### config.mk
export PLATFORM = ihp-sg13g2
export DESIGN_NAME = datapath_seq_flat
export DESIGN_NICKNAME = d
export VERILOG_FILES = /design/src/rtl/datapath_seq_pkg.sv /design/src/rtl/datapath_seq_if.sv /design/src/rtl/datapath_seq_alu_shift.sv /design/src/rtl/datapath_seq.sv /design/src/flat_wrapper.sv
export SDC_FILE = /design/constraint.sdc
export NUM_CORES = 1
export LEC_CHECK = 0
export BUFFER_PORTS_ARGS = -buffer_cell sg13g2_buf_2
export CAP_MARGIN = 20
export CORE_ASPECT_RATIO = 0.8
export CORE_MARGIN = 24
export CORE_UTILIZATION = 58
export CTS_BUF_LIST = sg13g2_buf_8
export DETAILED_ROUTE_END_ITERATION = 6
export HOLD_SLACK_MARGIN = 0.05
export PLACE_DENSITY = 0.79
export SETUP_SLACK_MARGIN = 0.3
export SYNTH_ARGS = -nofsm -noshare
export SYNTH_HDL_FRONTEND = slang
export SYNTH_SLANG_ARGS = --single-unit
### constraint.sdc
create_clock -name clk -period 3.4 [get_ports clk]
set_input_delay 0.68 -clock clk [delete_from_list [all_inputs] [get_ports clk]]
set_output_delay 0.68 -clock clk [all_outputs]
set_load 0.05 [all_outputs]
### src/rtl/datapath_seq_pkg.sv
// Shared types for the sequenced register-file / ALU datapath:
// command opcodes, shifter modes, sequencer states and status flags.
package datapath_seq_pkg;

  typedef enum logic [2:0] {
    OP_MOVI = 3'd0,
    OP_MOV  = 3'd1,
    OP_ADD  = 3'd2,
    OP_CMP  = 3'd3,
    OP_AND  = 3'd4,
    OP_MVN  = 3'd5
  } op_e;

  typedef enum logic [1:0] {
    SH_NONE = 2'd0,
    SH_LSL1 = 2'd1,
    SH_LSR1 = 2'd2,
    SH_ASR1 = 2'd3
  } shift_e;

  typedef enum logic [2:0] {
    S_IDLE = 3'd0,
    S_GETA = 3'd1,
    S_GETB = 3'd2,
    S_EXEC = 3'd3,
    S_WB   = 3'd4,
    S_WIMM = 3'd5
  } state_e;

  typedef struct packed {
    logic z;
    logic n;
    logic v;
  } flags_t;

  // Only arithmetic/logic results update status; moves leave it alone.
  function automatic logic op_sets_flags(op_e op);
    return op inside {OP_ADD, OP_CMP, OP_AND, OP_MVN};
  endfunction

endpackage

### src/rtl/datapath_seq_if.sv
// Command handshake, result/status and debug read port of datapath_seq.
// The master side is the instruction decoder, the slave side the datapath.
interface datapath_seq_if #(
  parameter int DATA_W = 16,
  parameter int NREG   = 8
);
  import datapath_seq_pkg::*;

  localparam int RA_W = $clog2(NREG);

  logic              cmd_valid;
  logic              cmd_ready;
  op_e               cmd_op;
  logic [RA_W-1:0]   cmd_rd;
  logic [RA_W-1:0]   cmd_rn;
  logic [RA_W-1:0]   cmd_rm;
  shift_e            cmd_shift;
  logic [DATA_W-1:0] cmd_imm;
  logic              done;
  logic [DATA_W-1:0] datapath_out;
  logic              Z_out;
  logic              N_out;
  logic              V_out;
  logic [RA_W-1:0]   dbg_addr;
  logic [DATA_W-1:0] dbg_data;

  modport master (
    output cmd_valid, cmd_op, cmd_rd, cmd_rn, cmd_rm, cmd_shift, cmd_imm, dbg_addr,
    input  cmd_ready, done, datapath_out, Z_out, N_out, V_out, dbg_data
  );

  modport slave (
    input  cmd_valid, cmd_op, cmd_rd, cmd_rn, cmd_rm, cmd_shift, cmd_imm, dbg_addr,
    output cmd_ready, done, datapath_out, Z_out, N_out, V_out, dbg_data
  );

endinterface

### src/rtl/datapath_seq_alu_shift.sv
// Combinational one-bit shifter on the B operand followed by the ALU.
// Produces the result and the Z/N/V flags for that result.
module dp_alu_shift
  import datapath_seq_pkg::*;
#(
  parameter int DATA_W = 16
) (
  input  logic [DATA_W-1:0] i_a,
  input  logic [DATA_W-1:0] i_b,
  input  op_e               i_op,
  input  shift_e            i_shift,
  output logic [DATA_W-1:0] o_result,
  output flags_t            o_flags
);

  logic [DATA_W-1:0] w_bs;
  logic [DATA_W-1:0] w_sum;
  logic [DATA_W-1:0] w_diff;
  logic              w_v;

  assign w_sum  = i_a + w_bs;
  assign w_diff = i_a - w_bs;

  // Shift B by one place; ASR keeps the sign bit, LSR fills with zero.
  always_comb begin
    w_bs = i_b;
    case (i_shift)
      SH_LSL1: w_bs = {i_b[DATA_W-2:0], 1'b0};
      SH_LSR1: w_bs = {1'b0, i_b[DATA_W-1:1]};
      SH_ASR1: w_bs = {i_b[DATA_W-1], i_b[DATA_W-1:1]};
      default: w_bs = i_b;
    endcase
  end

  // Select the operation result; overflow only exists for add and subtract.
  always_comb begin
    o_result = w_bs;
    w_v      = 1'b0;
    case (i_op)
      OP_ADD: begin
        o_result = w_sum;
        w_v = (i_a[DATA_W-1] == w_bs[DATA_W-1]) && (w_sum[DATA_W-1] != i_a[DATA_W-1]);
      end
      OP_CMP: begin
        o_result = w_diff;
        w_v = (i_a[DATA_W-1] != w_bs[DATA_W-1]) && (w_diff[DATA_W-1] != i_a[DATA_W-1]);
      end
      OP_AND:  o_result = i_a & w_bs;
      OP_MVN:  o_result = ~w_bs;
      default: o_result = w_bs;
    endcase
    o_flags = '{z: (o_result == '0), n: o_result[DATA_W-1], v: w_v};
  end

endmodule

### src/rtl/datapath_seq.sv
// Register file plus A/B/C pipeline registers and status, driven by a
// micro-sequencer that runs one whole register-transfer instruction per
// accepted command.
module datapath_seq
  import datapath_seq_pkg::*;
#(
  parameter int DATA_W = 16,
  parameter int NREG   = 8
) (
  input logic           clk,
  input logic           reset,
  datapath_seq_if.slave bus
);

  localparam int RA_W = $clog2(NREG);

  state_e            r_state;
  state_e            w_state_next;
  op_e               r_op;
  logic [RA_W-1:0]   r_rd;
  logic [RA_W-1:0]   r_rn;
  logic [RA_W-1:0]   r_rm;
  shift_e            r_shift;
  logic [DATA_W-1:0] r_imm;
  logic [DATA_W-1:0] r_regs [NREG];
  logic [DATA_W-1:0] r_a;
  logic [DATA_W-1:0] r_b;
  logic [DATA_W-1:0] r_c;
  flags_t            r_flags;
  logic              r_done;
  logic [DATA_W-1:0] w_alu_result;
  flags_t            w_alu_flags;
  logic              w_accept;
  logic              w_wr_en;
  logic [DATA_W-1:0] w_wr_data;

  assign w_accept = bus.cmd_valid && (r_state == S_IDLE);

  dp_alu_shift #(.DATA_W(DATA_W)) u_alu (
    .i_a      (r_a),
    .i_b      (r_b),
    .i_op     (r_op),
    .i_shift  (r_shift),
    .o_result (w_alu_result),
    .o_flags  (w_alu_flags)
  );

  // Sequencer state register.
  always_ff @(posedge clk) begin
    if (reset) r_state <= S_IDLE;
    else       r_state <= w_state_next;
  end

  // Next state: the op picks the path out of IDLE; CMP skips write-back.
  always_comb begin
    w_state_next = r_state;
    case (r_state)
      S_IDLE: begin
        if (bus.cmd_valid) begin
          case (bus.cmd_op)
            OP_MOVI:                 w_state_next = S_WIMM;
            OP_MOV, OP_MVN:          w_state_next = S_GETB;
            OP_ADD, OP_AND, OP_CMP:  w_state_next = S_GETA;
            default:                 w_state_next = S_IDLE;
          endcase
        end
      end
      S_GETA:  w_state_next = S_GETB;
      S_GETB:  w_state_next = S_EXEC;
      S_EXEC:  w_state_next = (r_op == OP_CMP) ? S_IDLE : S_WB;
      S_WB:    w_state_next = S_IDLE;
      S_WIMM:  w_state_next = S_IDLE;
      default: w_state_next = S_IDLE;
    endcase
  end

  // Capture the whole command at the accept edge so the bus is free afterwards.
  always_ff @(posedge clk) begin
    if (reset) begin
      r_op    <= OP_MOVI;
      r_rd    <= '0;
      r_rn    <= '0;
      r_rm    <= '0;
      r_shift <= SH_NONE;
      r_imm   <= '0;
    end else if (w_accept) begin
      r_op    <= bus.cmd_op;
      r_rd    <= bus.cmd_rd;
      r_rn    <= bus.cmd_rn;
      r_rm    <= bus.cmd_rm;
      r_shift <= bus.cmd_shift;
      r_imm   <= bus.cmd_imm;
    end
  end

  // Operand, result and status registers loaded by the per-state actions.
  always_ff @(posedge clk) begin
    if (reset) begin
      r_a     <= '0;
      r_b     <= '0;
      r_c     <= '0;
      r_flags <= '0;
    end else begin
      case (r_state)
        S_GETA: r_a <= r_regs[r_rn];
        S_GETB: r_b <= r_regs[r_rm];
        S_EXEC: begin
          if (r_op != OP_CMP)       r_c     <= w_alu_result;
          if (op_sets_flags(r_op))  r_flags <= w_alu_flags;
        end
        S_WIMM: r_c <= r_imm;
        default: ;
      endcase
    end
  end

  // Completion pulse lines up with the first IDLE cycle after a command.
  always_ff @(posedge clk) begin
    if (reset) r_done <= 1'b0;
    else       r_done <= (r_state != S_IDLE) && (w_state_next == S_IDLE);
  end

  // Single write port: WB stores C, WIMM stores the immediate directly.
  always_comb begin
    w_wr_en   = (r_state == S_WB) || (r_state == S_WIMM);
    w_wr_data = (r_state == S_WIMM) ? r_imm : r_c;
  end

  // Register file; cleared on reset so no write survives an aborted command.
  always_ff @(posedge clk) begin
    if (reset) begin
      for (int i = 0; i < NREG; i++) r_regs[i] <= '0;
    end else if (w_wr_en) begin
      r_regs[r_rd] <= w_wr_data;
    end
  end

  assign bus.cmd_ready    = (r_state == S_IDLE);
  assign bus.done         = r_done;
  assign bus.datapath_out = r_c;
  assign bus.Z_out        = r_flags.z;
  assign bus.N_out        = r_flags.n;
  assign bus.V_out        = r_flags.v;
  assign bus.dbg_data     = r_regs[bus.dbg_addr];

endmodule

### src/flat_wrapper.sv
// flat-port wrapper written by rule: the top's interface ports become plain ports
module datapath_seq_flat import datapath_seq_pkg::*;
#(
  parameter int DATA_W = 16,
  parameter int NREG   = 8
)
  (clk, reset, bus_cmd_valid, bus_cmd_op, bus_cmd_rd, bus_cmd_rn, bus_cmd_rm, bus_cmd_shift, bus_cmd_imm, bus_dbg_addr, bus_cmd_ready, bus_done, bus_datapath_out, bus_Z_out, bus_N_out, bus_V_out, bus_dbg_data);
  datapath_seq_if #(.DATA_W(DATA_W), .NREG(NREG)) bus_i ();
  input logic clk;
  input logic reset;
  input wire logic [$bits(bus_i.cmd_valid)-1:0] bus_cmd_valid;
  input wire logic [$bits(bus_i.cmd_op)-1:0] bus_cmd_op;
  input wire logic [$bits(bus_i.cmd_rd)-1:0] bus_cmd_rd;
  input wire logic [$bits(bus_i.cmd_rn)-1:0] bus_cmd_rn;
  input wire logic [$bits(bus_i.cmd_rm)-1:0] bus_cmd_rm;
  input wire logic [$bits(bus_i.cmd_shift)-1:0] bus_cmd_shift;
  input wire logic [$bits(bus_i.cmd_imm)-1:0] bus_cmd_imm;
  input wire logic [$bits(bus_i.dbg_addr)-1:0] bus_dbg_addr;
  output wire logic [$bits(bus_i.cmd_ready)-1:0] bus_cmd_ready;
  output wire logic [$bits(bus_i.done)-1:0] bus_done;
  output wire logic [$bits(bus_i.datapath_out)-1:0] bus_datapath_out;
  output wire logic [$bits(bus_i.Z_out)-1:0] bus_Z_out;
  output wire logic [$bits(bus_i.N_out)-1:0] bus_N_out;
  output wire logic [$bits(bus_i.V_out)-1:0] bus_V_out;
  output wire logic [$bits(bus_i.dbg_data)-1:0] bus_dbg_data;
  assign bus_i.cmd_valid = bus_cmd_valid;
  assign bus_i.cmd_op = bus_cmd_op;
  assign bus_i.cmd_rd = bus_cmd_rd;
  assign bus_i.cmd_rn = bus_cmd_rn;
  assign bus_i.cmd_rm = bus_cmd_rm;
  assign bus_i.cmd_shift = bus_cmd_shift;
  assign bus_i.cmd_imm = bus_cmd_imm;
  assign bus_i.dbg_addr = bus_dbg_addr;
  assign bus_cmd_ready = bus_i.cmd_ready;
  assign bus_done = bus_i.done;
  assign bus_datapath_out = bus_i.datapath_out;
  assign bus_Z_out = bus_i.Z_out;
  assign bus_N_out = bus_i.N_out;
  assign bus_V_out = bus_i.V_out;
  assign bus_dbg_data = bus_i.dbg_data;
  datapath_seq #(.DATA_W(DATA_W), .NREG(NREG)) u_core (.clk(clk), .reset(reset), .bus(bus_i));
endmodule
==> impl_metrics.yaml, run 1 <==
timing:
  finalSetupTns_ps: 0
  clock.fmax_mhz: 339
  max_slew_margin_pct: 65.5
  skew_ps: 7.66
  rsz0062_at_grt: "no"
  period_needed_ps: 2950
  maxSlewViolCount: 0
  post-route-period-util_pct: 86.9
  finalHoldViolations: 0
  fin_ws_ps: 446
  drv_fanout: 0
  worst_pin_slew_ps: 864
  finalSetupViolCount: 0
synth:
  synthFlopType: "dfrbpq_1"
  synth_area_mm2: 0.0285
  synthMuxAreaShare_pct: 18.7
  netlist_instances: 1852
  synthSimpleGateAreaFrac_pct: 23.0
  synth-seq-cells: 213
  synth_cell_types: 38
  synth_top_cell_by_area: "dfrbpq_1"
  synth_area_per_cell_um2: 15.4
  synth_compound_area_share_pct: 12.8
  yosysSeqAreaShare_pct: 36.6
  ys_warn_count: 1
  synth_top_area_share_pct: 36.6
  synth_xor_area_share_pct: 0.765
  synthTopCellsByArea: "dfrbpq_1 37%, mux4_1 13%, nand2_1 7.4%"
  synth_comb_area_leader: "simple AND/OR/NAND/NOR gates"
cells_and_area:
  area_growth_pct: 8.48
  final_nets: 2169
  drive_above_1_share_pct: 6.38
  finalInstanceArea_mm2: 0.0309
  antennaDiodeCount: 0
route:
  via_per_inst: 6.61
  dr.pass1.iters: 5
  drt-total-wl_um: 63600
  vias: 14100
  drc_errors: 0
  postRouteAntennaNets: 0
  drt_iter0_drc: 884
  wire_per_inst_um: 29.8
clock_network:
  root_buffer: "buf_8"
  cts_tree: "built"
  h-tree-depth: 2
  clock-sinks: 213
  holdBufCountCts: 0
  cts_made_buffers: 32
  ctsLongestPathBuffers: 3
  clock_latency_ps: 280
  path_clk_slew_ps: 30
critical_path:
  critPathBufInv: 4
  max_stage_delay_ps: 270
  cp.arrival_ps: 3110
  cp.depth: 16
  timing.rr.start: "u_core.r_shift[1]"
  end_kind: "flop"
  crit_slowest_cell: "mux2_1"
  crit_chain: "buf_2 -> buf_1 -> buf_1 -> mux2_1 -> a22oi_1 -> and4_1 -> a221oi_1 -> buf_2 -> o21ai_1 -> nand3_1 -> nand3_1 -> o21ai_1 -> nor4_1 -> nand4_1 -> nor3_1 -> a21o_1"
  path_class: "flop to flop"
  startpoint_type: "flop"
  crit-reg2reg-capture: "u_core.bus.Z_out"
  critPathTopFamily: "simple AND/OR/NAND/NOR gates"
  crit_required_ps: 3550
  reg2reg_slack_ps: 450
  r2r_cells: 16
  crit_fanout: 8
placement:
  pre_cts_ws_ps: 229
  place_area_mm2: 0.0299
  gp_congestion: 0.534
  hpwl_um: 50300
  numPortBuffers: 72
floorplan:
  rows: 51
  core_mm2: 0.0477
  tap_cells: 0
  die_area_mm2: 0.0728
  fp.dieW_um: 296
  start_util_pct: 59.6
  num_io_pins: 73
  die_h_um: 246
hold_path:
  worstHoldEndpoint: "u_core.r_imm[1]"
  worstHoldStart: "u_core.r_imm[1]"
  hold_depth: 2
  hold_class: "flop to flop"
grt:
  track_usage_pct: 11.0
  grt_pass1_wl_um: 96500
  antenna_found_initial: 0
  top_usage_layer: "Metal2"
  grt_max_degree: 9
  grt-ovfl-total: 0
  grt.metal3_usage_pct: 18.4
  grt_use_metal2_pct: 26.2
  grtUsagemetal4_pct: 0.322
  grt_pass1_vias: 13900
outcome:
  outcome: "completed"
power:
  power_density_mw_per_mm2: 186
  p_leak_uw: 1.19
  vdd_drop_max_v: 0.00762
run:
  max-cap-violations: 0
## metrics by stage
stage	total power (µW)	hold WS, ps	instances	utilization, %
finish	5740	303	2133	64.7
global route	5890	314	2133	64.7
CTS	5720	303	2118	64.4
detailed placement	4380	294	2082	62.7
global placement	4360	290	2082	62.7
floorplan	4220	278	2064	-
## power breakdown
part / internal [µW] / switching, µW
logic: 405 / 459
registers: 3460 / 48.3
clock network: 736 / 631
## Yosys cell counts (all sizes together) (16+ instances only)
cell type  number
nor4           17
and2           19
o21ai         212
dfrbpq        213
a221oi         16
nand2         292
mux4           98
nor2b          32
inv            26
nor2          117
buf           248
nand3          48
a21oi         117
a22oi          23
nor3           42
nand2b        173
mux2           87
## cells by family (layout without fill, tap and decap cells)
family | Yosys count | count (layout)
flops | 213 | 213
simple gates | 782 | 782
xor+xnor | 15 | 15
compound gates | 382 | 382
buf+inv | 274 | 343
mux | 185 | 185
other cells | 1 | 213
## per-layer routing
| metal | part of all wire, % | routed length, µm |
|---|---|---|
| Metal2 | 49 | 31200 |
| Metal3 | 46 | 29500 |
| Metal4 | 4.5 | 2850 |
| Metal5 | 0.11 | 69 |
## repair_timing
item | 4_1_cts | 5_1_grt
pin swaps | 1 | 8
gates cloned | 0 | 0
setup buffers | 2 | 15
setup endpoints to repair | 1 | 6
resized for setup | 0 | 4
## worst register-to-register path, stage delays in order (launching register included)
cell	delay [ps]
dfrbpq_1	260
buf_2	160
buf_1	170
buf_1	130
mux2_1	270
a22oi_1	150
and4_1	240
a221oi_1	90
buf_2	130
o21ai_1	240
nand3_1	130
nand3_1	70
o21ai_1	100
nor4_1	250
nand4_1	170
nor3_1	150
a21o_1	140
## cell type report
type | count | area (µm²)
Fill cell | 2386 | 16900
Multi-Input combinational cell | 1364 | 15700
Sequential cell | 213 | 10400
Timing Repair Buffer | 283 | 2220
Tie cell | 213 | 1550
Clock buffer | 34 | 802
Inverter | 26 | 147
## sequential cells by signal, summed over array words and instances (netlist names)
register                 cells
u_core.bus.V_out             1
u_core.bus.datapath_out     16
u_core.bus.N_out             1
u_core.r_state               3
u_core.bus.done              1
u_core.r_a                  16
u_core.bus.Z_out             1
u_core.r_op                  3
u_core.r_shift               2
u_core.r_rn                  3
u_core.r_rd                  3
u_core.r_b                  16
u_core.r_imm                16
u_core.r_regs              128
u_core.r_rm                  3
## layout by cell type (no fill, tap or decap), types with 11 or more instances in the layout
master    count
xnor2_1      13
mux4_1       98
buf_8        34
a21o_1       14
tiehi       213
o21ai_1     212
buf_2        88
nor4_1       16
nor3_1       42
mux2_1       84
a22oi_1      23
nand2_1     292
inv_1        23
nand4_1      11
a21oi_1     114
dfrbpq_1    213
nor2b_1      32
nand3_1      48
a221oi_1     16
nand2b_1    173
buf_1       194
and2_1       19
nor2_1      115
## how the worst max path moves through the flow
| stage | start | to | slack (ps) |
|---|---|---|---|
| after floorplan | u_core.r_shift[0] | u_core.bus.Z_out | 880 |
| after global placement | u_core.r_shift[0] | u_core.bus.Z_out | 440 |
| after detailed placement | u_core.r_shift[1] | u_core.bus.Z_out | 230 |
| after CTS | u_core.r_shift[1] | u_core.bus.Z_out | 300 |
| after global routing | u_core.r_shift[1] | u_core.bus.Z_out | 300 |
| final | u_core.r_shift[1] | u_core.bus.Z_out | 450 |
Power figures use the tool's default switching activity.
==> run 2: changes to the inputs <==
Settings changed: CELL_PAD_IN_SITES_DETAIL_PLACEMENT set to 0, CELL_PAD_IN_SITES_GLOBAL_PLACEMENT set to 1, CORE_UTILIZATION 58 to 51, PLACE_DENSITY 0.79 to 0.85.
==> impl_metrics.yaml, run 2 (same netlist as run 1, synthesis figures left out) <==
cells_and_area:
  finalInstanceArea_mm2: 0.0309
  nFillCells: 3037
  final_nets: 2173
  multiInputGateArea_mm2: 0.0157
  antennaDiodeCount: 0
  largest_register_ffs: 128
  top_register: "u_core.r_regs"
  layout_common_cells: "292 x nand2_1, 213 x dfrbpq_1, 213 x tiehi"
  final_common_cell: "nand2_1"
  area_growth_pct: 8.47
  drive_above_1_share_pct: 6.08
  ff_latch_area_mm2: 0.0104
clock_network:
  cts_tree: "built"
  h-tree-depth: 2
  root_buffer: "buf_8"
  path_clk_slew_ps: 30
  cts_made_buffers: 32
  ctsLongestPathBuffers: 3
  clock_latency_ps: 280
  clock-sinks: 213
timing:
  worst_pin_slew_ps: 862
  finalSetupViolCount: 0
  post-route-period-util_pct: 86.9
  clock.fmax_mhz: 338
  skew_ps: 11.0
  finalSetupTns_ps: 0
  fin_ws_ps: 445
  period_needed_ps: 2950
  rsz0062_at_grt: "no"
  max_slew_margin_pct: 65.6
  maxSlewViolCount: 0
  drv_fanout: 0
  finalHoldViolations: 0
placement:
  numPortBuffers: 72
  pre_cts_ws_ps: 346
  place_area_mm2: 0.0300
  gp_congestion: 0.528
  hpwl_um: 50600
critical_path:
  max_stage_delay_ps: 300
  critPathTopFamily: "simple AND/OR/NAND/NOR gates"
  crit_fanout: 8
  startpoint_type: "flop"
  crit_top_cell: "a22oi_1"
  cp.arrival_ps: 3110
  crit_chain: "buf_1 -> mux2_1 -> mux2_1 -> a22oi_1 -> and4_1 -> a221oi_1 -> buf_2 -> or4_1 -> a22oi_1 -> nor2_2 -> mux4_1 -> a22oi_1 -> or4_1 -> nor4_2 -> a21o_1"
  critPathBufInv: 2
  crit_slowest_cell: "dfrbpq_1"
  end_kind: "flop"
  path_class: "flop to flop"
  crit_required_ps: 3560
route:
  via_per_inst: 6.49
  postRouteAntennaNets: 0
  drc_errors: 0
  dr.pass1.iters: 4
  drt-total-wl_um: 63900
  wire_per_inst_um: 29.9
  vias: 13900
  drt_iter0_drc: 933
power:
  power_uw: 5740
  vdd_drop_max_v: 0.00726
  power_density_mw_per_mm2: 186
  p_leak_uw: 1.62
run:
  max-cap-violations: 0
grt:
  antenna_found_initial: 0
  grt-ovfl-total: 0
  track_usage_pct: 10.0
  grt_max_degree: 9
  grt_pass1_wl_um: 97400
  grt_pass1_vias: 13900
floorplan:
  tap_cells: 0
  start_util_pct: 51.9
  die_area_mm2: 0.0810
  rows: 55
  die_h_um: 259
  fp.dieW_um: 312
  core_mm2: 0.0549
  num_io_pins: 73
outcome:
  outcome: "completed"
hold_path:
  hold_class: "flop to flop"
## run 2: changes by cell type in the layout (fill, tap and decap cells not counted), sizes merged
cell,delta
buf,+3
inv,+2
## run 2: layout make-up
cell class,count,share of cell area [%]
Clock inverter,2,0.0411
Inverter,26,0.476
Tie cell,213,5.00
Timing Repair Buffer,287,7.23
Multi-Input combinational cell,1364,51.0
Sequential cell,213,33.8
Clock buffer,33,2.52
## run 2: path summary, 6_finish.rpt
path	slack, ps	depth (start not counted)	to	from
max	450	15	u_core.bus.Z_out	u_core.r_shift[0]
min	300	2	u_core.r_imm[3]	u_core.r_imm[3]
max reg2reg	450	15	u_core.bus.Z_out	u_core.r_shift[0]
min reg2reg	300	2	u_core.r_imm[3]	u_core.r_imm[3]
## run 2: where the power goes
part | internal [µW] | switching, µW | total, µW
clock | 718 | 650 | 1370
sequential | 3460 | 50.3 | 3510
combinational | 404 | 454 | 859
total | 4580 | 1150 | 5740
## run 2: metal layers
layer	wire length, µm	track usage (%)
Metal2	30900	23.0
Metal3	30700	17.7
Metal4	2200	0.0156
Metal5	111	0
## run 2: metrics by stage
stage | cells | hold slack, ps | utilization (%)
finish | 2138 | 303 | 56.3
global route | 2138 | 318 | 56.3
CTS | 2121 | 304 | 56.0
detailed placement | 2086 | 295 | 54.6
global placement | 2086 | 287 | 54.6
floorplan | 2064 | 278 | -
## run 2: worst min-delay path: cells and delay by family, from the launching register on
family | cells | cell delay [ps]
compound gates | 1 | 50
flops | 1 | 180
simple gates | 1 | 40
## run 2: what timing repair did
| item | 4_1_cts | 5_1_grt |
|---|---|---|
| setup buffers | 0 | 17 |
| hold endpoints to repair | 0 | 0 |
| setup endpoints to repair | 0 | 5 |
| hold buffers | 0 | 0 |
| gates resized for setup | 0 | 1 |
==> run 3: changes to the inputs <==
Settings changed: CTS_BUF_LIST sg13g2_buf_8 to unset.
==> impl_metrics.yaml, run 3 (same netlist as run 1, synthesis figures left out) <==
outcome:
  outcome: "completed"
critical_path:
  crit_required_ps: 3590
  startpoint_type: "flop"
  crit_fanout: 8
  cp.arrival_ps: 3130
  crit-reg2reg-capture: "u_core.bus.Z_out"
  timing.rr.start: "u_core.r_shift[0]"
  reg2reg_slack_ps: 460
  r2r_cells: 15
  path_class: "flop to flop"
  end_kind: "flop"
clock_network:
  clock-sinks: 213
  root_buffer: "buf_8"
  clock_latency_ps: 310
  holdBufCountCts: 0
  cts_tree: "built"
  cts_made_buffers: 32
  h-tree-depth: 2
  ctsLongestPathBuffers: 3
  path_clk_slew_ps: 30
route:
  vias: 13800
  drc_errors: 0
  dr.pass1.iters: 4
  drt_iter0_drc: 993
  via_per_inst: 6.48
  postRouteAntennaNets: 0
  wire_per_inst_um: 30.2
  drt-total-wl_um: 64400
timing:
  finalHoldViolations: 0
  worst_pin_slew_ps: 954
  skew_ps: 11.8
  finalSetupViolCount: 0
  clock.fmax_mhz: 340
  finalSetupTns_ps: 0
  period_needed_ps: 2940
  post-route-period-util_pct: 86.4
  maxSlewViolCount: 0
  rsz0062_at_grt: "no"
  fin_ws_ps: 461
  max_slew_margin_pct: 62.0
  timing.hold.ws_ps: 302
  drv_fanout: 0
grt:
  grt-ovfl-total: 0
  track_usage_pct: 10.1
  grt_max_degree: 9
  grt_pass1_vias: 13900
  grt_pass1_wl_um: 97800
  antenna_found_initial: 0
power:
  vdd_drop_max_v: 0.00759
  power_density_mw_per_mm2: 205
  p_leak_uw: 1.61
  power_uw: 6450
cells_and_area:
  ff_latch_area_mm2: 0.0104
  nFillCells: 2989
  area_growth_pct: 10.6
  layout_common_cells: "292 x nand2_1, 213 x dfrbpq_1, 213 x tiehi"
  largest_register_ffs: 128
  multiInputGateArea_mm2: 0.0157
  final_nets: 2172
  antennaDiodeCount: 0
  final_common_cell: "nand2_1"
  top_register: "u_core.r_regs"
  drive_above_1_share_pct: 6.09
placement:
  hpwl_um: 50600
  pre_cts_ws_ps: 346
  gp_congestion: 0.528
  numPortBuffers: 72
hold_path:
  hold_class: "flop to flop"
  worstHoldEndpoint: "u_core.r_imm[3]"
  hold_depth: 2
  worstHoldStart: "u_core.r_imm[3]"
floorplan:
  num_io_pins: 73
  die_h_um: 259
  tap_cells: 0
  die_area_mm2: 0.0810
  start_util_pct: 51.9
  rows: 55
  core_mm2: 0.0549
  fp.dieW_um: 312
run:
  max-cap-violations: 0
run 3: layout make-up:
cell class / instances / area share, %
clock buffer: 34 / 4.48
multi-input combinational: 1364 / 50.0
inverter: 26 / 0.466
tie: 213 / 4.91
timing repair buffer: 286 / 7.07
sequential: 213 / 33.1
run 3: per-stage QoR:
stage | instances | util, % | instance area, µm²
detailed placement | 2086 | 54.6 | 30000
CTS | 2122 | 57.2 | 31400
global placement | 2086 | 54.6 | 30000
floorplan | 2064 | - | 30000
global route | 2136 | 57.4 | 31500
finish | 2136 | 57.4 | 31500
run 3: metal layers:
layer	GRT usage [%]	wire length [µm]	vias to the layer above
Metal1	-	-	6998
Metal4	0.125	2270	8
Metal2	23.0	31200	6454
Metal5	0	61	-
Metal3	17.7	30900	383
run 3: report_power, final:
group          internal [µW]  switching (µW)
combinational            405             455
clock                   1320             758
sequential              3470            50.5
total                   5190            1260
run 3: what timing repair did:
item	4_1_cts	5_1_grt
setup buffers	2	14
gates resized for setup	0	2
endpoints found under the setup margin	1	5
pin swaps	1	8
run 3: how the worst max path moves through the flow:
stage                            from                     endpoint  slack, ps  cells past startpoint
global route        u_core.r_shift[0]             u_core.bus.Z_out        290                     14
CTS                 u_core.r_shift[1]  u_core.bus.datapath_out[15]        440                     16
detailed placement  u_core.r_shift[1]             u_core.bus.Z_out        350                     15
global placement    u_core.r_shift[1]             u_core.bus.Z_out        420                     15
floorplan           u_core.r_shift[0]             u_core.bus.Z_out        880                     20
finish              u_core.r_shift[0]             u_core.bus.Z_out        460                     15
run 3: worst max-delay path: stages, from the launching register on:
cell and delay [ps]:
dfrbpq_1 300, buf_1 220, mux2_1 210, mux2_1 220, a22oi_1 150, and4_1 230, a221oi_1 130, buf_2 140
or4_1 210, a22oi_1 110, nor2_2 110, mux4_1 210, a22oi_1 70, or4_1 230, nor4_2 150, a21o_1 130
